This run uses the ASAP7 PDK with modified .lib files. The gates' delay, capacitance and power values were changed, so the results differ from those of the original ASAP7. The other PDK files (.lef, .gds, wire RC) are unchanged.

`config.mk`:
```
export PLATFORM = asap7
export DESIGN_NAME = clk_div_multi_flat
export DESIGN_NICKNAME = d
export VERILOG_FILES = /design/src/rtl/clk_div_multi_if.sv /design/src/rtl/clk_div_multi.sv /design/src/flat_wrapper.sv
export SDC_FILE = /design/constraint.sdc
export NUM_CORES = 1
export LEC_CHECK = 0
export ABC_AREA = 1
export ABC_CLOCK_PERIOD_IN_PS = 1070
export BC_NLDM_LIB_FILES = /design/modified/asap7sc7p5t_AO_RVT_FF_nldm_211120.lib /design/modified/asap7sc7p5t_INVBUF_RVT_FF_nldm_220122.lib /design/modified/asap7sc7p5t_OA_RVT_FF_nldm_211120.lib /design/modified/asap7sc7p5t_SIMPLE_RVT_FF_nldm_211120.lib /design/modified/asap7sc7p5t_SEQ_RVT_FF_nldm_220123.lib
export BUFFER_PORTS_ARGS = -buffer_cell BUFx2_ASAP7_75t_R
export CORE_ASPECT_RATIO = 0.7
export CORE_MARGIN = 1
export CORE_UTILIZATION = 25
export CORNER = BC
export DETAILED_ROUTE_END_ITERATION = 10
export GPL_ROUTABILITY_DRIVEN = 1
export SLEW_MARGIN = 20
export SYNTH_ARGS = -nofsm -noshare
export SYNTH_HDL_FRONTEND = slang
export SYNTH_SLANG_ARGS = --single-unit
```
`constraint.sdc`:
```
# times in ps, capacitances in fF
create_clock -name clk -period 1070 [get_ports clk]
set_input_delay 107 -clock clk [delete_from_list [all_inputs] [get_ports clk]]
set_output_delay 107 -clock clk [all_outputs]
set_load 5 [all_outputs]
```
`src/rtl/clk_div_multi_if.sv`:
```
// Configuration and output bundle for the multi-channel clock-enable divider.
// Optional macro CLK_DIV_PHASE_SYNC_EN adds the sync_all phase-alignment input.
interface clk_div_multi_if #(
    parameter int NUM_CH = 4,
    parameter int CNT_W  = 26
);
    logic [NUM_CH-1:0] en;
    logic              cfg_we;
    logic [3:0]        cfg_ch;
    logic [CNT_W-1:0]  cfg_half;
`ifdef CLK_DIV_PHASE_SYNC_EN
    logic              sync_all;
`endif
    logic [NUM_CH-1:0] clk_out;
    logic [NUM_CH-1:0] tick;
    logic [NUM_CH-1:0] cfg_pending;

    // Controller side: drives enables and config, observes the divided outputs.
    modport master (
        output en, cfg_we, cfg_ch, cfg_half,
`ifdef CLK_DIV_PHASE_SYNC_EN
        output sync_all,
`endif
        input  clk_out, tick, cfg_pending
    );

    // Divider side.
    modport slave (
        input  en, cfg_we, cfg_ch, cfg_half,
`ifdef CLK_DIV_PHASE_SYNC_EN
        input  sync_all,
`endif
        output clk_out, tick, cfg_pending
    );
endinterface

```
`src/rtl/clk_div_multi.sv`:
```
// Multi-channel programmable clock-enable divider.
// Each channel produces a 50% duty square wave of period 2*H system clocks and
// a one-cycle tick on every rising toggle. A new half-period is staged in a
// shadow register and takes effect at the end of a full period (falling toggle),
// or immediately while the channel is disabled. A half-period of 0 acts as 1.
// Optional macro CLK_DIV_PHASE_SYNC_EN adds sync_all, which restarts all channels
// in phase and applies any staged half-periods.
module clk_div_multi #(
    parameter int NUM_CH   = 4,
    parameter int CNT_W    = 26,
    parameter int DEF_HALF = 25000000
) (
    input  logic            clk,
    input  logic            rst,
    clk_div_multi_if.slave  bus
);

    localparam logic [CNT_W-1:0] DEF_H = CNT_W'(DEF_HALF);

    for (genvar g = 0; g < NUM_CH; g++) begin : g_ch
        logic [CNT_W-1:0] cnt;
        logic [CNT_W-1:0] act_half;
        logic [CNT_W-1:0] shd_half;
        logic             out_q;
        logic             tick_q;
        logic             pend_q;
        logic [CNT_W-1:0] last_cnt;
        logic             wr;
        logic             at_end;

        // Terminal count of the current half period and write-select decode.
        always_comb begin
            last_cnt = (act_half == '0) ? '0 : act_half - CNT_W'(1);
            wr       = bus.cfg_we && (bus.cfg_ch == 4'(g));
            at_end   = (cnt == last_cnt);
        end

        // Per-channel counter, output toggle, tick strobe and shadow/active update.
        always_ff @(posedge clk) begin
            if (rst) begin
                cnt      <= '0;
                out_q    <= 1'b0;
                tick_q   <= 1'b0;
                pend_q   <= 1'b0;
                act_half <= DEF_H;
                shd_half <= DEF_H;
            end
`ifdef CLK_DIV_PHASE_SYNC_EN
            else if (bus.sync_all) begin
                // Restart in phase; the previously staged value is applied, while a
                // write landing on this edge is captured and stays pending.
                cnt      <= '0;
                out_q    <= 1'b0;
                tick_q   <= 1'b0;
                act_half <= shd_half;
                if (wr) begin
                    shd_half <= bus.cfg_half;
                    pend_q   <= 1'b1;
                end else begin
                    pend_q   <= 1'b0;
                end
            end
`endif
            else if (!bus.en[g]) begin
                // Idle channel: nothing to protect, so staged values apply at once.
                cnt    <= '0;
                out_q  <= 1'b0;
                tick_q <= 1'b0;
                pend_q <= 1'b0;
                if (wr) begin
                    shd_half <= bus.cfg_half;
                    act_half <= bus.cfg_half;
                end else begin
                    act_half <= shd_half;
                end
            end else begin
                tick_q <= at_end && !out_q;
                if (at_end) begin
                    cnt   <= '0;
                    out_q <= !out_q;
                end else begin
                    cnt   <= cnt + CNT_W'(1);
                end
                if (at_end && out_q) begin
                    // End of a full period: the apply point. A write on this very
                    // edge takes precedence over the older shadow contents.
                    pend_q <= 1'b0;
                    if (wr) begin
                        shd_half <= bus.cfg_half;
                        act_half <= bus.cfg_half;
                    end else begin
                        act_half <= shd_half;
                    end
                end else if (wr) begin
                    shd_half <= bus.cfg_half;
                    pend_q   <= 1'b1;
                end
            end
        end

        assign bus.clk_out[g]     = out_q;
        assign bus.tick[g]        = tick_q;
        assign bus.cfg_pending[g] = pend_q;
    end

endmodule

```
`src/flat_wrapper.sv`:
```
// flat-port wrapper written by rule: the top's interface ports become plain ports
module clk_div_multi_flat 
#(
    parameter int NUM_CH   = 4,
    parameter int CNT_W    = 26,
    parameter int DEF_HALF = 25000000
)
  (clk, rst, bus_en, bus_cfg_we, bus_cfg_ch, bus_cfg_half, bus_clk_out, bus_tick, bus_cfg_pending);
  clk_div_multi_if #(.NUM_CH(NUM_CH), .CNT_W(CNT_W)) bus_i ();
  input  logic clk;
  input  logic rst;
  input wire logic [$bits(bus_i.en)-1:0] bus_en;
  input wire logic [$bits(bus_i.cfg_we)-1:0] bus_cfg_we;
  input wire logic [$bits(bus_i.cfg_ch)-1:0] bus_cfg_ch;
  input wire logic [$bits(bus_i.cfg_half)-1:0] bus_cfg_half;
  output wire logic [$bits(bus_i.clk_out)-1:0] bus_clk_out;
  output wire logic [$bits(bus_i.tick)-1:0] bus_tick;
  output wire logic [$bits(bus_i.cfg_pending)-1:0] bus_cfg_pending;
  assign bus_i.en = bus_en;
  assign bus_i.cfg_we = bus_cfg_we;
  assign bus_i.cfg_ch = bus_cfg_ch;
  assign bus_i.cfg_half = bus_cfg_half;
  assign bus_clk_out = bus_i.clk_out;
  assign bus_tick = bus_i.tick;
  assign bus_cfg_pending = bus_i.cfg_pending;
  clk_div_multi #(.NUM_CH(NUM_CH), .CNT_W(CNT_W), .DEF_HALF(DEF_HALF)) u_core (.clk(clk), .rst(rst), .bus(bus_i));
endmodule
```
`asap7_excerpts/config.mk`:
```
# From asap7/config.mk (excerpt)
# The design's config.mk overrides what is set with ?=.
export DONT_USE_CELLS          = *x1p*_ASAP7* *xp*_ASAP7*
export DONT_USE_CELLS          += SDF* ICG*
export PLACE_DENSITY ?= 0.60
export MIN_ROUTING_LAYER       ?= M2
export MIN_CLK_ROUTING_LAYER   ?= M4
export MAX_ROUTING_LAYER       ?= M7
```
`asap7_excerpts/tech.lef`:
```
# From asap7/lef/asap7_tech_1x_201209.lef (excerpt)
LAYER M2
  TYPE ROUTING ;
  DIRECTION HORIZONTAL ;
  WIDTH 0.018 ;
  PITCH 0.045 0.036 ;
END M2
LAYER M3
  TYPE ROUTING ;
  DIRECTION VERTICAL ;
  PITCH 0.036 ;
  WIDTH 0.018 ;
END M3
LAYER M4
  TYPE ROUTING ;
  DIRECTION HORIZONTAL ;
  PITCH 0.048 ;
  WIDTH 0.024 ;
END M4
LAYER M5
  TYPE ROUTING ;
  DIRECTION VERTICAL ;
  PITCH 0.048 ;
  WIDTH 0.024 ;
END M5
LAYER M6
  TYPE ROUTING ;
  DIRECTION HORIZONTAL ;
  PITCH 0.064 ;
  WIDTH 0.032 ;
END M6
LAYER M7
  TYPE ROUTING ;
  DIRECTION VERTICAL ;
  PITCH 0.064 ;
  WIDTH 0.032 ;
  TYPE ROUTING ;
  DIRECTION VERTICAL ;
END M7
# From asap7/lef/asap7sc7p5t_28_R_1x_220121a.lef (excerpt)
SITE asap7sc7p5t
  CLASS CORE ;
  SIZE 0.054 BY 0.270 ;
END asap7sc7p5t
```
`asap7_excerpts/setRC.tcl`:
```
# From asap7/setRC.tcl (excerpt)
# Resistance in kohm and capacitance in fF, per um of wire. Final timing uses extracted values instead.
set_layer_rc -layer M2 -resistance 4.62311E-02 -capacitance 1.84542E-01
set_layer_rc -layer M3 -resistance 3.63251E-02 -capacitance 1.53955E-01
set_layer_rc -layer M4 -resistance 2.03083E-02 -capacitance 1.89434E-01
set_layer_rc -layer M5 -resistance 1.93005E-02 -capacitance 1.71593E-01
set_layer_rc -layer M6 -resistance 1.18619E-02 -capacitance 1.76146E-01
set_layer_rc -layer M7 -resistance 1.25311E-02 -capacitance 1.47030E-01
set_wire_rc -signal -resistance 3.23151E-02 -capacitance 1.73323E-01
set_wire_rc -clock -resistance 5.13971E-02 -capacitance 1.44549E-01
```
`asap7_excerpts/modified/cells.lib`:
```
/* modified .lib (not the original values) */
/* Excerpt of the modified library that the flow read. It holds, for a selection of cell families,
   the type with the most instances after synthesis of run 1. It also covers part of the worst setup
   path after layout of run 1. Delay tables are given for some arcs of that path, cut to the rows
   and columns near its slews and loads. The other tables are samples, cut to their first index
   points. All files have the units and conditions of the first. Everything else is left out. */
/* /design/modified/asap7sc7p5t_AO_RVT_FF_nldm_211120.lib (modified) */
library (asap7sc7p5t_AO_RVT_FF_nldm_211120) {
  delay_model : table_lookup;
  capacitive_load_unit (1,ff);
  leakage_power_unit : "1pW";
  time_unit : "1ps";
  voltage_unit : "1V";
  nom_voltage : 0.77;
  lu_table_template (delay_template_7x7_x1) {
    variable_1 : input_net_transition;
    variable_2 : total_output_net_capacitance;
  }
  cell (AO21x1_ASAP7_75t_R) {
    area : 0.08748;
    leakage_power () {
      value : 83.6554;
    }
    pin (Y) {
      direction : output;
      function : "(A1 * A2) + (B)";
      timing () {
        related_pin : "A1";
        timing_sense : positive_unate;
        timing_type : combinational;
        cell_rise (delay_template_7x7_x1) {
          index_1 ("5, 10");
          index_2 ("0.72, 1.44");
          values ( \
            "15.628, 18.511", \
            "16.7408, 19.6285" \
          );
        }
      }
    }
    pin (A1) {
      direction : input;
      capacitance : 0.620008;
    }
    pin (A2) {
      direction : input;
      capacitance : 0.634173;
    }
    pin (B) {
      direction : input;
      capacitance : 0.634463;
    }
  }
}
/* /design/modified/asap7sc7p5t_INVBUF_RVT_FF_nldm_220122.lib (modified) */
library (asap7sc7p5t_INVBUF_RVT_FF_nldm_211120) {
  lu_table_template (delay_template_7x7_x1) {
    variable_1 : input_net_transition;
    variable_2 : total_output_net_capacitance;
  }
  cell (BUFx2_ASAP7_75t_R) {
    area : 0.0729;
    leakage_power () {
      value : 54.7965;
    }
    pin (Y) {
      direction : output;
      function : "A";
      timing () {
        related_pin : "A";
        timing_sense : positive_unate;
        timing_type : combinational;
        cell_rise (delay_template_7x7_x1) {
          index_1 ("5, 10");
          index_2 ("1.44, 2.88, 5.76");
          values ( \
            "13.0897, 15.4487, 19.6318", \
            "14.6625, 17.0155, 21.2012" \
          );
        }
      }
    }
    pin (A) {
      direction : input;
      capacitance : 0.54819;
    }
  }
  cell (INVx1_ASAP7_75t_R) {
    area : 0.04374;
    leakage_power () {
      value : 17.9389;
    }
    pin (Y) {
      direction : output;
      function : "!A";
    }
    pin (A) {
      direction : input;
      capacitance : 0.690553;
    }
  }
  cell (INVx2_ASAP7_75t_R) {
    area : 0.05832;
    pin (Y) {
      direction : output;
      function : "!A";
      timing () {
        related_pin : "A";
        timing_sense : negative_unate;
        timing_type : combinational;
        cell_rise (delay_template_7x7_x1) {
          index_1 ("10, 20, 40");
          index_2 ("1.44, 2.88, 5.76, 11.52");
          values ( \
            "9.54172, 12.9645, 18.7422, 30.3451", \
            "12.5536, 17.1196, 24.0751, 35.6727", \
            "16.6866, 22.7257, 32.1634, 46.122" \
          );
        }
      }
    }
    pin (A) {
      direction : input;
      capacitance : 1.33365;
    }
  }
}
/* /design/modified/asap7sc7p5t_OA_RVT_FF_nldm_211120.lib (modified) */
library (asap7sc7p5t_OA_RVT_FF_nldm_211120) {
  lu_table_template (delay_template_7x7_x1) {
    variable_1 : input_net_transition;
    variable_2 : total_output_net_capacitance;
  }
  cell (OAI21x1_ASAP7_75t_R) {
    area : 0.11664;
    leakage_power () {
      value : 49.4503;
    }
    pin (Y) {
      direction : output;
      function : "(!A1 * !A2) + (!B)";
      timing () {
        related_pin : "A1";
        timing_sense : negative_unate;
        timing_type : combinational;
        cell_rise (delay_template_7x7_x1) {
          index_1 ("5, 10, 20");
          index_2 ("0.72, 1.44");
          values ( \
            "9.68261, 12.1159", \
            "11.5945, 13.9896", \
            "14.7852, 17.7476" \
          );
        }
      }
    }
    pin (A1) {
      direction : input;
      capacitance : 1.04094;
    }
    pin (A2) {
      direction : input;
      capacitance : 0.906293;
    }
    pin (B) {
      direction : input;
      capacitance : 1.15827;
    }
  }
}
/* /design/modified/asap7sc7p5t_SIMPLE_RVT_FF_nldm_211120.lib (modified) */
library (asap7sc7p5t_SIMPLE_RVT_FF_nldm_250407) {
  lu_table_template (delay_template_7x7) {
    variable_1 : input_net_transition;
    variable_2 : total_output_net_capacitance;
  }
  power_lut_template (power_template_7x7) {
    variable_1 : input_transition_time;
    variable_2 : total_output_net_capacitance;
  }
  cell (AND3x1_ASAP7_75t_R) {
    area : 0.08748;
    cell_leakage_power : 61.903;
    leakage_power () {
      value : 61.903;
    }
    pin (Y) {
      direction : output;
      function : "(A * B * C)";
      timing () {
        related_pin : "A";
        timing_sense : positive_unate;
        timing_type : combinational;
        cell_rise (delay_template_7x7) {
          index_1 ("5, 10");
          index_2 ("0.72, 1.44, 2.88");
          values ( \
            "27.4188, 31.8751, 39.4844", \
            "29.6047, 34.0362, 41.6337" \
          );
        }
      }
    }
    pin (A) {
      direction : input;
      capacitance : 0.783986;
    }
    pin (B) {
      direction : input;
      capacitance : 0.734936;
    }
    pin (C) {
      direction : input;
      capacitance : 0.7745;
    }
  }
  cell (NAND2x1_ASAP7_75t_R) {
    area : 0.08748;
    cell_leakage_power : 48.195;
    leakage_power () {
      value : 48.195;
    }
    pin (Y) {
      direction : output;
      function : "(!A) + (!B)";
    }
    pin (A) {
      direction : input;
      capacitance : 1.28399;
    }
    pin (B) {
      direction : input;
      capacitance : 1.28585;
    }
  }
  cell (NAND2x2_ASAP7_75t_R) {
    area : 0.1458;
    pin (Y) {
      direction : output;
      function : "(!A) + (!B)";
      timing () {
        related_pin : "A";
        timing_sense : negative_unate;
        timing_type : combinational;
        cell_rise (delay_template_7x7) {
          index_1 ("40, 80");
          index_2 ("1.44, 2.88, 5.76, 11.52");
          values ( \
            "28.3329, 33.7388, 43.0152, 57.9844", \
            "38.8923, 45.9312, 58.1259, 77.7396" \
          );
        }
      }
    }
    pin (A) {
      direction : input;
      capacitance : 2.49792;
    }
    pin (B) {
      direction : input;
      capacitance : 2.64389;
    }
  }
  cell (NOR2x1_ASAP7_75t_R) {
    area : 0.08748;
    cell_leakage_power : 24.7714;
    leakage_power () {
      value : 24.7714;
    }
    pin (Y) {
      direction : output;
      function : "(!A * !B)";
      internal_power () {
        related_pin : "B";
        rise_power (power_template_7x7) {
          index_1 ("5, 10");
          index_2 ("0.72, 1.44, 2.88");
          values ( \
            "0.524499, 0.536621, 0.546369", \
            "0.511023, 0.521075, 0.534322" \
          );
        }
      }
    }
    pin (A) {
      direction : input;
      capacitance : 1.00228;
    }
    pin (B) {
      direction : input;
      capacitance : 1.01585;
    }
  }
  cell (NOR2x2_ASAP7_75t_R) {
    area : 0.1458;
    pin (Y) {
      direction : output;
      function : "(!A * !B)";
      timing () {
        related_pin : "A";
        timing_sense : negative_unate;
        timing_type : combinational;
        cell_fall (delay_template_7x7) {
          index_1 ("20, 40, 80");
          index_2 ("1.44, 2.88");
          values ( \
            "10.8228, 13.1502", \
            "13.9153, 16.9766", \
            "18.116, 22.0702" \
          );
        }
      }
    }
    pin (A) {
      direction : input;
      capacitance : 1.93965;
    }
    pin (B) {
      direction : input;
      capacitance : 2.04845;
    }
  }
  cell (NOR3x1_ASAP7_75t_R) {
    area : 0.16038;
    pin (Y) {
      direction : output;
      function : "(!A * !B * !C)";
      timing () {
        related_pin : "A";
        timing_sense : negative_unate;
        timing_type : combinational;
        cell_fall (delay_template_7x7) {
          index_1 ("10, 20, 40");
          index_2 ("0.72, 1.44");
          values ( \
            "8.16111, 10.0797", \
            "10.0675, 12.6201", \
            "12.689, 15.9786" \
          );
        }
      }
    }
    pin (A) {
      direction : input;
      capacitance : 1.32041;
    }
    pin (B) {
      direction : input;
      capacitance : 1.28477;
    }
    pin (C) {
      direction : input;
      capacitance : 1.24862;
    }
  }
  cell (NOR3x2_ASAP7_75t_R) {
    area : 0.2916;
    pin (Y) {
      direction : output;
      function : "(!A * !B * !C)";
      timing () {
        related_pin : "A";
        timing_sense : negative_unate;
        timing_type : combinational;
        cell_rise (delay_template_7x7) {
          index_1 ("10, 20, 40, 80");
          index_2 ("11.52, 23.04, 46.08");
          values ( \
            "21.9804, 37.2792, 67.7313", \
            "24.9282, 40.2523, 70.7063", \
            "30.7647, 46.3058, 76.7697", \
            "39.0108, 57.9201, 89.0295" \
          );
        }
      }
    }
    pin (A) {
      direction : input;
      capacitance : 2.66843;
    }
    pin (B) {
      direction : input;
      capacitance : 2.6086;
    }
    pin (C) {
      direction : input;
      capacitance : 2.42133;
    }
  }
  cell (OR4x1_ASAP7_75t_R) {
    area : 0.10206;
    cell_leakage_power : 56.6808;
    leakage_power () {
      value : 56.6808;
    }
    pin (Y) {
      direction : output;
      function : "(A) + (B) + (C) + (D)";
      timing () {
        related_pin : "A";
        timing_sense : positive_unate;
        timing_type : combinational;
        cell_rise (delay_template_7x7) {
          index_1 ("5, 10");
          index_2 ("0.72, 1.44, 2.88");
          values ( \
            "15.003, 18.1007, 23.9102", \
            "17.1466, 20.2481, 26.0746" \
          );
        }
      }
    }
    pin (A) {
      direction : input;
      capacitance : 0.735762;
    }
    pin (B) {
      direction : input;
      capacitance : 0.687282;
    }
    pin (C) {
      direction : input;
      capacitance : 0.685814;
    }
    pin (D) {
      direction : input;
      capacitance : 0.706096;
    }
  }
  cell (XOR2x2_ASAP7_75t_R) {
    area : 0.16038;
    cell_leakage_power : 93.0548;
    leakage_power () {
      value : 93.0548;
    }
    pin (Y) {
      direction : output;
      function : "(A * !B) + (!A * B)";
      timing () {
        related_pin : "A";
        timing_sense : non_unate;
        timing_type : combinational;
        cell_fall (delay_template_7x7) {
          index_1 ("20, 40, 80, 160");
          index_2 ("1.44, 2.88");
          values ( \
            "23.9401, 26.5531", \
            "29.4381, 32.1317", \
            "37.215, 40.0238", \
            "48.2474, 51.351" \
          );
        }
      }
      internal_power () {
        related_pin : "B";
        rise_power (power_template_7x7) {
          index_1 ("5, 10, 20");
          index_2 ("1.44, 2.88, 5.76");
          values ( \
            "0.945144, 0.955015, 0.971302", \
            "0.936194, 0.94806, 0.960948", \
            "0.931126, 0.942257, 0.956693" \
          );
        }
      }
    }
    pin (A) {
      direction : input;
      capacitance : 1.22487;
    }
    pin (B) {
      direction : input;
      capacitance : 1.33054;
    }
  }
}
/* /design/modified/asap7sc7p5t_SEQ_RVT_FF_nldm_220123.lib (modified) */
library (asap7sc7p5t_SEQ_RVT_FF_nldm_220123) {
  lu_table_template (delay_template_7x7) {
    variable_1 : input_net_transition;
    variable_2 : total_output_net_capacitance;
  }
  power_lut_template (passive_power_template_7x1) {
    variable_1 : input_transition_time;
  }
  cell (DFFHQNx1_ASAP7_75t_R) {
    area : 0.2916;
    leakage_power () {
      value : 102.475;
    }
    pin (QN) {
      direction : output;
      function : "IQN";
      timing () {
        related_pin : "CLK";
        timing_sense : non_unate;
        timing_type : rising_edge;
        cell_fall (delay_template_7x7) {
          index_1 ("5, 10, 20, 40");
          index_2 ("5.76, 11.52, 23.04");
          values ( \
            "64.0404, 82.8079, 117.425", \
            "65.9816, 84.7305, 119.368", \
            "69.4268, 88.2142, 122.815", \
            "74.4049, 93.179, 127.796" \
          );
        }
      }
    }
    pin (CLK) {
      direction : input;
      capacitance : 0.636852;
      internal_power () {
        when : "(!D * !QN)";
        fall_power (passive_power_template_7x1) {
          index_1 ("5, 10, 20");
          values ( \
            "0.547454, 0.543034, 0.539102" \
          );
        }
      }
    }
    pin (D) {
      direction : input;
      capacitance : 0.758047;
    }
    ff (IQN,IQNN) {
      clocked_on : "CLK";
      next_state : "!D";
    }
  }
}
```
# results with the modified .lib
==> Word-level counts from Yosys, hierarchy flattened <==
Index checks and enable logic that the tools add are counted.
{ "word_totals": {"elab_cells": 96, "latchBits": 0, "inputBits": 37, "regBits": 324, "mem_bits_rw": 0, "memories": 0, "output_inout_bits": 12, "romBits": 0} }
{ "op_classes": {"shift": 0, "bitwise": 4, "div": 0, "magnitude_cmp": 0, "eq_ne": 11, "n_addsub": 8, "muxes": 16, "reduce_logical": 33, "n_mul": 0} }
{ "op_table": {"columns": ["operator", "n"], "rows": [
  ["26-bit two-way mux", 16],
  ["26-bit by 1-bit adder with 26-bit output, second input constant", 4],
  ["26-bit equality test", 4],
  ["26-bit zero test", 4],
  ["26-bit by 1-bit subtractor with 26-bit output, second input constant", 4],
  ["3-bit OR reduction", 8],
  ["1-bit logical AND", 12],
  ["4-bit by 2-bit equality test with 1-bit output, second input constant", 2],
  ["2-bit by 1-bit inequality test with 1-bit output, second input constant", 4],
  ["2-bit OR reduction", 4],
  ["4-bit by 1-bit equality test with 1-bit output, second input constant", 1],
  ["1-bit zero test", 4],
  ["4-bit zero test", 1],
  ["1-bit NOT", 4]
]} }

==> Depth between registers and ports, before layout <==
Gate-level depths: netlist of run 1.
{ "logic_depth": {"ltp_word": 6, "mapped_depth": 23, "ltp_nobuf": 20} }

==> Worst setup path before layout of run 1 <==
Ideal clock, no wire load.
{ "synth_timing": {"kind": "flip-flop to flip-flop", "from": "register u_core.g_ch[2].act_half[0]", "to": "register u_core.g_ch[2].cnt[8]", "n_path_buf": 2, "path_slack_ps": 620.5, "t_arrival_ps": 429.9, "required_ps": 1050.4, "stages_incl_launch_ff": 20, "cell_sequence": "DFFHQNx1 > NAND2x2 > NOR2x2 > INVx3 > NOR3x2 > INVx3 > NOR3x2 > BUFx12f > NOR2x1 > XOR2x2 > NOR2x2 > NAND2x1 > NOR2x1 > NAND2x2 > NOR2x1 > NOR2x2 > INVx3 > BUFx4f > AO21x1 > NOR2x1"} }
{ "synth_between": {"elab_chain_cells": 4, "elab_cells_between_ends": 5, "classes_between": "add/sub (1); eq/ne (1); mux (1); reduce/logical (2)"} }
{ "synth_rtl": {"columns": ["element", "line", "text"], "rows": [
  ["start, declared", "clk_div_multi.sv:22", "logic [CNT_W-1:0] act_half;"],
  ["start signal, assigned", "clk_div_multi.sv:72", "act_half <= bus.cfg_half;"],
  ["start signal, assigned", "clk_div_multi.sv:74", "act_half <= shd_half;"],
  ["start signal, assigned", "clk_div_multi.sv:90", "act_half <= bus.cfg_half;"],
  ["26-bit by 1-bit subtractor with 26-bit output or 26-bit zero test (tied branches)", "clk_div_multi.sv:33", "last_cnt = (act_half == '0) ? '0 : act_half - CNT_W'(1);"],
  ["26-bit two-way mux (*)", "clk_div_multi.sv:33", null],
  ["26-bit equality test (*)", "clk_div_multi.sv:35", "at_end = (cnt == last_cnt);"],
  ["3-bit OR reduction (no source line) (*)", null, null],
  ["end signal, assigned", "clk_div_multi.sv:82", "cnt <= cnt + CNT_W'(1);"],
  ["end, declared", "clk_div_multi.sv:21", "logic [CNT_W-1:0] cnt;"]
]} }
Every way passes the cells marked *; elsewhere a longest branch is shown, timed or not.
A chain may end at the register's enable or synchronous reset.

==> Final worst setup path of run 1 <==
{ "layout_timing": {"from": "register u_core.g_ch[3].act_half[4]", "to": "register u_core.g_ch[3].act_half[20]"} }
{ "layout_between": {"elab_chain_cells": 5, "elab_cells_between_ends": 6, "classes_between": "add/sub (1); eq/ne (2); mux (1); reduce/logical (2)"} }
{ "layout_rtl": {"columns": ["element", "line", "text"], "rows": [
  ["start, declared", "clk_div_multi.sv:22", null],
  ["start signal, assigned", "clk_div_multi.sv:72", null],
  ["start signal, assigned", "clk_div_multi.sv:74", null],
  ["start signal, assigned", "clk_div_multi.sv:90", null],
  ["26-bit by 1-bit subtractor with 26-bit output or 26-bit zero test (tied branches)", "clk_div_multi.sv:33", null],
  ["26-bit two-way mux (*)", "clk_div_multi.sv:33", null],
  ["26-bit equality test (*)", "clk_div_multi.sv:35", null],
  ["1-bit logical AND (*)", "clk_div_multi.sv:84", "if (at_end && out_q) begin"],
  ["2-bit by 1-bit inequality test with 1-bit output (no source line) (*)", null, null]
]} }
Marked as above.

==> Cells and area after synthesis of run 1, for the excerpt's cell types <==
{ "synth_cell_usage": {"columns": ["cell", "n", "total_area_um2"], "rows": [
  ["NOR2x1", 658, 57.562],
  ["INVx1", 350, 15.309],
  ["DFFHQNx1", 324, 94.478],
  ["NOR3x1", 271, 43.463],
  ["NAND2x1", 227, 19.858],
  ["XOR2x2", 179, 28.708],
  ["AO21x1", 152, 13.297],
  ["AND3x1", 98, 8.573],
  ["BUFx2", 95, 6.926],
  ["OAI21x1", 58, 6.765],
  ["INVx2", 58, 3.383],
  ["NOR2x2", 28, 4.082],
  ["NAND2x2", 22, 3.208],
  ["OR4x1", 19, 1.939],
  ["NOR3x2", 8, 2.333],
  ["types not in the excerpt (25)", 239, 26.711],
  ["total", 2786, 336.594]
]} }

==> Slew, load and delay along the final worst setup path of run 1 <==
Extracted parasitics: loads include the wires, and delays are computed at the effective capacitance, not at the whole load.
{ "layout_path_start": {"kind": "flip-flop to flip-flop", "launch_clk_at_ps": 64.1} }
{ "layout_path_arcs": {"columns": ["cell", "pins", "edges", "input_wire_delay_ps", "input_slew_ps", "output_load_fF", "cell_delay_ps"], "rows": [
  ["DFFHQNx1", "CLK to QN", "rise to fall", 0.0, 14.7, 7.33, 72.5],
  ["NAND2x2", "A to Y", "fall to rise", 0.2, 59.9, 3.26, 41.2],
  ["NOR2x2", "A to Y", "rise to fall", 0.2, 44.5, 2.69, 17.1],
  ["INVx2", "A to Y", "fall to rise", 0.1, 18.7, 2.64, 15.8],
  ["NOR3x1", "B to Y", "rise to fall", 0.2, 19.2, 2.83, 18.0],
  ["INVx2", "A to Y", "fall to rise", 0.1, 32.1, 3.23, 21.5],
  ["NOR3x1", "C to Y", "rise to fall", 0.2, 26.6, 24.10, 70.0],
  ["NOR2x1", "B to Y", "fall to rise", 2.7, 139.9, 3.73, 37.5],
  ["XOR2x2", "A to Y", "rise to fall", 0.2, 52.0, 1.14, 31.2],
  ["NOR2x1", "B to Y", "fall to rise", 0.1, 9.0, 1.33, 8.9],
  ["NAND2x1", "A to Y", "rise to fall", 0.1, 11.8, 1.13, 13.3],
  ["NOR2x1", "A to Y", "fall to rise", 0.1, 16.2, 2.67, 14.8],
  ["NAND2x2", "B to Y", "rise to fall", 0.1, 20.8, 3.95, 20.1],
  ["NOR3x2", "A to Y", "fall to rise", 0.3, 26.7, 41.35, 55.9],
  ["NOR2x2", "B to Y", "rise to fall", 20.5, 155.7, 29.51, 78.5],
  ["NOR2x1", "B to Y", "fall to rise", 6.0, 114.8, 1.57, 22.7],
  ["NOR3x1", "A to Y", "rise to fall", 0.2, 31.1, 1.35, 14.1],
  ["INVx2", "A to Y", "fall to rise", 0.0, 35.3, 0.82, 13.3]
]} }
{ "layout_path_end": {"t_arrival_ps": 661.8, "required_ps": 1118.6, "path_slack_ps": 456.8} }

# results with the modified .lib
==> results.cfg, run 1 <==
[run_status]
status = finished, final reports clean

[clock_tree]
cts_inserted_buffers = 20
worstSkewPairLatency_ps = 65
cts_buffer_depth = 3
htreeDepth = 1
root_buffer = BUFx16f
hold_buffers = 0
cts_tree = done
cts_setup_buffers = 0
clk_pin_slew_worst_paths_ps = 16
clkSinkCount = 324
cts_resized = 0

[synthesis]
async_flop_share = 0
synth-seq-cells = 324
synth_fp_nets = 2823
synth.avg_cell_area_um2 = 0.121
synth_cells = 2786
seq_area_frac_synth = 0.281
synthFlopType = DFFHQNx1
synth_top_area_frac = 0.281
synth_largest_area_cell = DFFHQNx1
syn_area_um2 = 337
yosysUniqueCellTypes = 40
synth_area_leaders = DFFHQNx1 28%, NOR2x1 17%, NOR3x1 13%
yosysWarnings = 1

[floorplan]
rows = 113
initial_core_util = 0.252
core_area_um2 = 1340
num_io_pins = 49
die_w_um = 45.9
fp.dieArea_um2 = 1500
die_y_um = 32.7

[hold_path]
worstHoldPathType = flip-flop to flip-flop

[drt]
wl_m2_um = 3170
wl_per_cell_um = 2.12
wirelength_um = 6370
drt_iter0_markers = 262
ant_nets = 0
wl_m3_um = 2690
route.m4.wl_um = 398
first_pass_iters = 4
vias_per_cell = 6.72
num_vias = 20208
drc = 0
top_layer = M5

[final_layout]
layout_commonest_cell = NOR2x1
fin_nets = 2748
final_cell_mix = 658 x NOR2x1, 345 x INVx1, 324 x DFFHQNx1
num_antenna_cells = 0
layout-drive-gt1-share = 0.193
area_growth_pct = 3.01

[grt]
grt_first_pass_wirelength_um = 9850
grt.overflow.total = 0
grt_max_degree = 92
grt_pass1_vias = 18303
gr-usage-all-layers = 0.0506

[power_and_ir_drop]
pwr-share-seq = 0.355
p_sw_mw = 0.339
p_int_mw = 0.704
clockPowerShare = 0.458
combPwrFrac = 0.187
p_per_area_nw_per_um2 = 3010
leakagePower_nw = 141
netSwitchingFraction = 0.325
ir_drop_mv = 1.43

[flow_run]
maxCapViolCount = 0

[setup_path]
worst-setup-path-type = flip-flop to flip-flop
worstSetupEndpointType = flip-flop
crit_arrival_ps = 662
cp-start-kind = flip-flop
worstPathRequired_ps = 1119
critPathMaxFanout = 27

[timing]
finalSetupViolations = 0
worst_pin_slew_ps = 225
max_slew_margin = 0.297
rsz0062_at_grt = no
fin_ws_ps = 457
period_share = 0.573
skew_ps = 6.73
timing.fmax_mhz = 1630
slew_violations = 0
min_period_ps = 613
finalSetupTns_ps = 0
hold_violations = 0

[place]
hpwl_um = 4980
globalplace.congestion = 0.551
port_buffers = 48
pre_cts_ws_ps = 462
==> critical path, stage by stage, from the launching register on <==
cell and delay [ps]:
DFFHQNx1 73, NAND2x2 41, NOR2x2 17, INVx2 16, NOR3x1 18, INVx2 21, NOR3x1 70, NOR2x1 38
XOR2x2 31, NOR2x1 9, NAND2x1 13, NOR2x1 15, NAND2x2 20, NOR3x2 56, NOR2x2 78, NOR2x1 23
NOR3x1 14, INVx2 13
==> flip-flops by register name (all words and copies together), names as in the netlist <==
name	flops
u_core.g_ch.shd_half	104
u_core.g_ch.out_q	4
u_core.g_ch.pend_q	4
u_core.g_ch.cnt	104
u_core.g_ch.tick_q	4
u_core.g_ch.act_half	104
==> cell usage after synthesis, types with 3 or more instances <==
library cell    n
AND2x2         73
BUFx6f         13
OA21x2         17
XOR2x2        179
OR4x1          19
AND3x1         98
NOR2x2         28
AO21x1        152
AND3x4          4
XNOR2x2        13
NOR3x2          8
AOI22x1        11
BUFx4f         11
AOI211x1        6
INVx2          58
OR2x2           3
BUFx2          95
OA211x2        13
OAI21x1        58
DFFHQNx1      324
OAI22x1         3
NOR2x1        658
BUFx5           3
NAND2x2        22
NOR3x1        271
INVx1         350
INVx3           5
BUFx3          30
AOI21x1        17
NAND2x1       227
AND4x1          3
==> final timing paths <==
path	from	end	slack [ps]	cells after the start
setup reg to reg	u_core.g_ch[3].act_half[4]$_SDFFE_PP0P_	u_core.g_ch[3].act_half[20]$_SDFFE_PP1P_	457	17
hold / removal	u_core.g_ch[0].pend_q$_SDFFE_PP0P_	u_core.g_ch[0].pend_q$_SDFFE_PP0P_	50	1
setup / recovery	u_core.g_ch[3].act_half[4]$_SDFFE_PP0P_	u_core.g_ch[3].act_half[20]$_SDFFE_PP1P_	457	17
hold reg to reg	u_core.g_ch[0].pend_q$_SDFFE_PP0P_	u_core.g_ch[0].pend_q$_SDFFE_PP0P_	50	1
==> layer usage <==
metal  vias to the layer above  global-route usage
M1                        8393                   -
M2                       11192               0.141
M3                         535              0.0886
M4                          88              0.0124
M5                           0             0.00607
M6                           0                   0
M7                           -                   0
==> cells by family (layout without fill, tap and decap cells) <==
logic type                count (synthesis)  after routing  share of synthesized area
AOI/OAI and AO/OA                       279            279                     0.0852
xor gates and xnor gates                192            192                     0.0915
buffers and inverters                   569            507                     0.0978
DFF                                     324            324                      0.281
and+or+nand+nor                        1422           1422                      0.445
==> through the flow <==
step	utilization	power [mW]	instances	hold WS, ps	cell area (um2)
floorplan	-	0.558	2786	46.4	337
global placement	0.251	0.577	2972	48.2	336
detailed placement	0.251	0.578	2972	48.7	336
CTS	0.259	1.05	3007	49.1	347
global route	0.259	1.07	3007	51.5	347
finish	0.259	1.04	3007	49.7	347
==> layout make-up <==
cell class / instances / area (um2)
Fill cell: 5783 / 989
Multi-Input combinational cell: 1893 / 209
Sequential cell: 324 / 94.5
Inverter: 414 / 19.2
Clock buffer: 25 / 9.97
Tap cell: 283 / 8.25
Timing Repair Buffer: 58 / 4.43
Clock inverter: 10 / 1.17
==> power by group through the flow <==
stage | registers (mW) | clock network (mW) | logic, mW
after floorplan | 0.376 | 0 | 0.182
after global placement | 0.383 | 0 | 0.194
after detailed placement | 0.383 | 0 | 0.195
after CTS | 0.371 | 0.483 | 0.195
after global routing | 0.371 | 0.499 | 0.205
final | 0.371 | 0.477 | 0.195
Power figures use the tool's default switching activity.
==> inputs of run 2 (changes only) <==
- ABC_CLOCK_PERIOD_IN_PS: 1070 -> 594
- clock period: 1070 -> 594 ps (I/O delays scaled with it)
# results with the modified .lib
==> results.cfg, run 2 (same netlist as run 1, synthesis figures left out) <==
[floorplan]
initial_core_util = 0.252
die_y_um = 32.7
core_area_um2 = 1340
die_w_um = 45.9
rows = 113
fp.dieArea_um2 = 1500
num_io_pins = 49

[final_layout]
num_antenna_cells = 0
area_growth_pct = 3.79
fin_nets = 2770
layout-drive-gt1-share = 0.200
biggestRegsByFlops = u_core.g_ch.act_half (104), u_core.g_ch.cnt (104), u_core.g_ch.shd_half (104)
fillers = 5726
utilization = 0.261
multi_input_area_um2 = 209
regArea_um2 = 94.5
final_cell_mix = 658 x NOR2x1, 345 x INVx1, 324 x DFFHQNx1
layout_commonest_cell = NOR2x1

[power_and_ir_drop]
p_per_area_nw_per_um2 = 5460
clockPowerShare = 0.465
leakagePower_nw = 142
p_int_mw = 1.29
ir_drop_mv = 3.10
netSwitchingFraction = 0.321
combPwrFrac = 0.185
pwr-share-seq = 0.350
p_sw_mw = 0.612

[place]
globalplace.congestion = 0.557
hpwl_um = 5080
port_buffers = 48
pre_cts_ws_ps = 77.2

[hold_path]
holdCritStartpoint = bus_cfg_half[24]
worstHoldPathType = primary input to flip-flop
hold_path_end = u_core.g_ch[1].shd_half[24]$_SDFF_PP1_
whs_path_depth = 4

[grt]
grt_max_degree = 68
grt_pass1_vias = 18125
grt_first_pass_wirelength_um = 9890
gr-usage-all-layers = 0.0509
grt.overflow.total = 0

[timing]
finalSetupTns_ps = 0
slew_violations = 0
min_period_ps = 519
period_share = 0.874
finalSetupViolations = 0
skew_ps = 8.66
fin_ws_ps = 74.7
worst_pin_slew_ps = 230
hold_violations = 0
rsz0062_at_grt = no
timing.fmax_mhz = 1930
max_slew_margin = 0.280

[drt]
wl_per_cell_um = 2.13
wirelength_um = 6440
route.m4.wl_um = 419
drc = 0
drt_iter0_markers = 367
wl_m3_um = 2680
wl_m2_um = 3180
num_vias = 20270
vias_per_cell = 6.69
first_pass_iters = 4
ant_nets = 0

[setup_path]
worst-setup-path-type = flip-flop to flip-flop
critPathMaxFanout = 26
reg2regPathDepth = 19
cp_slowest_cell = DFFHQNx1
worstPathRequired_ps = 654
worstSetupEndpointType = flip-flop
worstReg2RegStart = u_core.g_ch[1].act_half[6]$_SDFFE_PP1P_
cp_common_cell = NOR2x1
reg2reg_setup_slack_ps = 75
path_buf_inv = 6
cp-start-kind = flip-flop
worstPathCellList = INVx1, NOR2x1, NAND2x1, NOR3x1, INVx2, NOR3x1, BUFx3, NOR2x1, XOR2x2, NOR2x1, NAND2x1, NOR2x1, NAND2x2, INVx2, AOI21x1, BUFx6f, NOR3x1, NOR2x1, INVx2
crit_arrival_ps = 579
timing.rr.end = u_core.g_ch[1].act_half[21]$_SDFFE_PP1P_
slowest_delay_ps = 65
critPathTopFamily = simple AND/OR/NAND/NOR gates

[clock_tree]
hold_buffers = 0
cts_setup_buffers = 0
htreeDepth = 1
root_buffer = BUFx16f
cts_inserted_buffers = 20
clkSinkCount = 324
worstSkewPairLatency_ps = 66
cts_resized = 0
cts_buffer_depth = 3
cts_tree = done
clk_pin_slew_worst_paths_ps = 21

[flow_run]
maxCapViolCount = 0

[run_status]
status = finished, final reports clean
==> run 2: cell count changes in the layout (fill, tap and decap cells not counted), sizes merged <==
| cell | before | now |
|---|---|---|
| BUF | 83 | 108 |
| INV | 423 | 421 |
==> run 2: worst max-delay path by stage <==
stage | start | end | slack (ps) | cells after the start
4_1_cts | u_core.g_ch[2].act_half[4]$_SDFFE_PP0P_ | u_core.g_ch[2].cnt[24]$_SDFF_PP0_ | 77 | 17
5_1_grt | u_core.g_ch[2].act_half[0]$_SDFFE_PP0P_ | u_core.g_ch[2].cnt[20]$_SDFF_PP0_ | 53 | 17
3_5_place_dp | u_core.g_ch[2].act_half[4]$_SDFFE_PP0P_ | u_core.g_ch[2].cnt[24]$_SDFF_PP0_ | 77 | 17
3_3_place_gp | u_core.g_ch[2].act_half[4]$_SDFFE_PP0P_ | u_core.g_ch[2].cnt[24]$_SDFF_PP0_ | 82 | 17
6_report | u_core.g_ch[1].act_half[6]$_SDFFE_PP1P_ | u_core.g_ch[1].act_half[21]$_SDFFE_PP1P_ | 75 | 19
2_1_floorplan | u_core.g_ch[2].act_half[0]$_SDFFE_PP0P_ | u_core.g_ch[2].cnt[8]$_SDFF_PP0_ | 145 | 19
==> run 2: power by group through the flow <==
| stage | registers, mW | clock network [mW] | logic (mW) |
|---|---|---|---|
| after floorplan | 0.678 | 0 | 0.327 |
| after global placement | 0.689 | 0 | 0.352 |
| after detailed placement | 0.689 | 0 | 0.352 |
| after CTS | 0.669 | 0.898 | 0.354 |
| after global routing | 0.668 | 0.923 | 0.370 |
| final | 0.668 | 0.886 | 0.353 |
==> run 2: final cells by class <==
type | instances | share of cell area
multi-input combinational | 1893 | 0.599
tap | 283 | 0.0236
clock inverter | 8 | 0.00292
sequential | 324 | 0.270
inverter | 414 | 0.0550
clock buffer | 28 | 0.0303
timing repair buffer | 80 | 0.0189
==> run 2: metrics by stage <==
stage,std cells,hold slack (ps),total power [mW],area [um2]
5_1_grt,3030,22.5,1.96,349
4_1_cts,3030,22.4,1.92,349
3_3_place_gp,2994,48.3,1.04,338
3_5_place_dp,2994,48.5,1.04,338
2_1_floorplan,2786,46.4,1.00,337
6_report,3030,29.7,1.91,349
==> run 2: worst reg2reg max path: stages (launching register included) <==
cell and delay [ps]:
DFFHQNx1 65, INVx1 32, NOR2x1 17, NAND2x1 32, NOR3x1 25, INVx2 20, NOR3x1 16, BUFx3 32
NOR2x1 32, XOR2x2 32, NOR2x1 10, NAND2x1 16, NOR2x1 17, NAND2x2 31, INVx2 13, AOI21x1 23
BUFx6f 24, NOR3x1 59, NOR2x1 13, INVx2 8
==> run 2: routing by layer <==
metal / part of all wire / vias up / GRT usage
M7: 0 / - / 0
M6: 0 / 0 / 0
M5: 0.026 / 0 / 0.00828
M4: 0.065 / 83 / 0.0122
M3: 0.42 / 607 / 0.0879
M2: 0.49 / 11142 / 0.141
M1: - / 8438 / -
==> inputs of run 3 (changes only) <==
- ABC_AREA: 1 -> 0
# results with the modified .lib
==> results.cfg, run 3 <==
[grt]
grt_pass1_vias = 16343
grt.overflow.total = 0
grt_max_degree = 115
gr-usage-all-layers = 0.0569
grt_first_pass_wirelength_um = 9180

[setup_path]
worst-setup-path-type = flip-flop to flip-flop
critPathMaxFanout = 26
reg2reg_setup_slack_ps = 11
worstSetupEndpointType = flip-flop
worstReg2RegStart = u_core.g_ch[3].act_half[21]$_SDFFE_PP1P_
worstPathRequired_ps = 655
cp-start-kind = flip-flop
reg2regPathDepth = 11
timing.rr.end = u_core.g_ch[3].act_half[13]$_SDFFE_PP1P_
crit_arrival_ps = 644

[synthesis]
syn_area_um2 = 275
yosysMostFrequentCell = DFFHQNx1
synth_cells = 2157
synth-seq-cells = 324
yosysUniqueCellTypes = 47
synth.avg_cell_area_um2 = 0.127
netlist_top_cells_count = 324 x DFFHQNx1, 222 x BUFx2, 191 x AND3x1
seq_area_frac_synth = 0.344
synth_area_leaders = DFFHQNx1 34%, AND3x1 6.1%, BUFx2 5.9%
synth_top_area_frac = 0.344
synth_largest_area_cell = DFFHQNx1
synth_fp_nets = 2194
synthFlopType = DFFHQNx1
yosysWarnings = 1
async_flop_share = 0

[timing]
timing.fmax_mhz = 1720
min_period_ps = 583
slew_violations = 47
hold_violations = 0
fin_ws_ps = 11.2
rsz0062_at_grt = yes
max_slew_margin = -0.179
hold_ws_ps = 17.8
finalSetupTns_ps = 0
skew_ps = 7.76
finalSetupViolations = 0
worst_pin_slew_ps = 377
period_share = 0.981

[clock_tree]
hold_buffers = 0
root_buffer = BUFx8
cts_buffer_depth = 3
cts_setup_buffers = 0
clk_pin_slew_worst_paths_ps = 23
cts_resized = 0
cts_inserted_buffers = 19
worstSkewPairLatency_ps = 74
htreeDepth = 1
clkSinkCount = 324
cts_tree = done

[drt]
first_pass_iters = 4
wirelength_um = 6120
num_vias = 19050
wl_per_cell_um = 2.54
drt_iter0_markers = 396
ant_nets = 0
drc = 0
vias_per_cell = 7.92

[power_and_ir_drop]
ir_drop_mv = 2.61
netSwitchingFraction = 0.303
p_int_mw = 1.05
leakagePower_nw = 143
p_sw_mw = 0.456
clockPowerShare = 0.463
pwr-share-seq = 0.423
combPwrFrac = 0.114
p_per_area_nw_per_um2 = 5200

[floorplan]
die_y_um = 29.7
rows = 102
fp.dieArea_um2 = 1240
initial_core_util = 0.252
core_area_um2 = 1090
die_w_um = 41.6
num_io_pins = 49

[hold_path]
hold_path_end = u_core.g_ch[1].shd_half[2]$_SDFF_PP0_
whs_path_depth = 2
worstHoldPathType = primary input to flip-flop
holdCritStartpoint = bus_cfg_half[2]

[final_layout]
layout-drive-gt1-share = 0.314
layout_commonest_cell = DFFHQNx1
utilization = 0.266
final_cells = 2406
final_cell_mix = 324 x DFFHQNx1, 191 x AND3x1, 169 x NAND2x1
fin_nets = 2175
num_antenna_cells = 0
area_growth_pct = 5.57
biggestRegsByFlops = u_core.g_ch.act_half (104), u_core.g_ch.cnt (104), u_core.g_ch.shd_half (104)

[place]
globalplace.congestion = 0.577
pre_cts_ws_ps = 8.66
dpl.cell_count = 2372
hpwl_um = 4630
port_buffers = 48

[flow_run]
maxCapViolCount = 0

[run_status]
violations = max-slew violations
status = finished, violations left
[run 3: cell types whose count changed after synthesis, sizes merged, moves of 79 or more]
cell / before / now
NOR3: 279 / 37
BUF: 155 / 235
AND4: 3 / 82
NOR2: 686 / 51
AND3: 104 / 194
INV: 414 / 146
XOR2: 179 / 35
OR3: 2 / 114
[run 3: cells by family after synthesis]
kind of cell               count (synthesis)  share of synthesized area
adders and majority gates                  3                    0.00143
buffers and inverters                    381                     0.0867
DFF                                      324                      0.344
xor gates and xnor gates                 120                     0.0700
AOI/OAI and AO/OA                        411                      0.170
and+or+nand+nor                          918                      0.328
[run 3: worst max-delay path by stage]
stage | from | depth (start not counted) | to | slack [ps]
6_report | u_core.g_ch[3].act_half[21]$_SDFFE_PP1P_ | 11 | u_core.g_ch[3].act_half[13]$_SDFFE_PP1P_ | 11
4_1_cts | u_core.g_ch[3].act_half[21]$_SDFFE_PP1P_ | 10 | u_core.g_ch[3].act_half[25]$_SDFFE_PP0P_ | 9
5_1_grt | u_core.g_ch[3].act_half[21]$_SDFFE_PP1P_ | 10 | u_core.g_ch[3].act_half[7]$_SDFFE_PP0P_ | -1
3_5_place_dp | u_core.g_ch[3].act_half[21]$_SDFFE_PP1P_ | 10 | u_core.g_ch[3].act_half[17]$_SDFFE_PP0P_ | 9
3_3_place_gp | u_core.g_ch[3].act_half[21]$_SDFFE_PP1P_ | 10 | u_core.g_ch[3].act_half[17]$_SDFFE_PP0P_ | 13
2_1_floorplan | u_core.g_ch[0].cnt[1]$_SDFF_PP0_ | 11 | u_core.g_ch[0].cnt[25]$_SDFF_PP0_ | 3
[run 3: power by group through the flow]
stage | Clock (mW) | Sequential [mW] | Combinational [mW]
2_1_floorplan | 0 | 0.661 | 0.141
3_3_place_gp | 0 | 0.661 | 0.170
3_5_place_dp | 0 | 0.661 | 0.171
4_1_cts | 0.706 | 0.639 | 0.171
5_1_grt | 0.730 | 0.638 | 0.179
6_report | 0.698 | 0.639 | 0.172
[run 3: stage by stage]
step / instance area (um2) / total power [mW]
2_1_floorplan: 275 / 0.802
3_3_place_gp: 281 / 0.831
3_5_place_dp: 282 / 0.831
4_1_cts: 290 / 1.52
5_1_grt: 290 / 1.55
6_report: 290 / 1.51
[run 3: per-layer routing]
| layer | wire length (um) | track usage | up-vias |
|---|---|---|---|
| M1 | - | - | 7450 |
| M2 | 2940 | 0.162 | 10601 |
| M3 | 2510 | 0.0954 | 917 |
| M4 | 525 | 0.0140 | 78 |
| M5 | 134 | 0.00804 | 4 |
| M6 | 9 | 0 | 0 |
| M7 | 0 | 0 | - |
[run 3: layout make-up]
type | instances | area (um2)
fillers | 4635 | 800
multi-input cells | 1453 | 157
flip-flops and latches | 324 | 94.5
repair buffers | 194 | 16.5
clock buffers | 26 | 7.46
well taps | 256 | 7.46
inverters | 146 | 6.40
clock inverters | 7 | 1.14
[run 3: critical path, stage by stage (launching register included)]
cell	delay, ps
DFFHQNx1	56
AND4x1	65
AND5x1	81
NAND3x1	44
AND2x2	52
XNOR2x2	20
OR5x1	47
OR5x1	83
OAI21x1	21
BUFx3	28
OR3x1	31
OA21x2	22
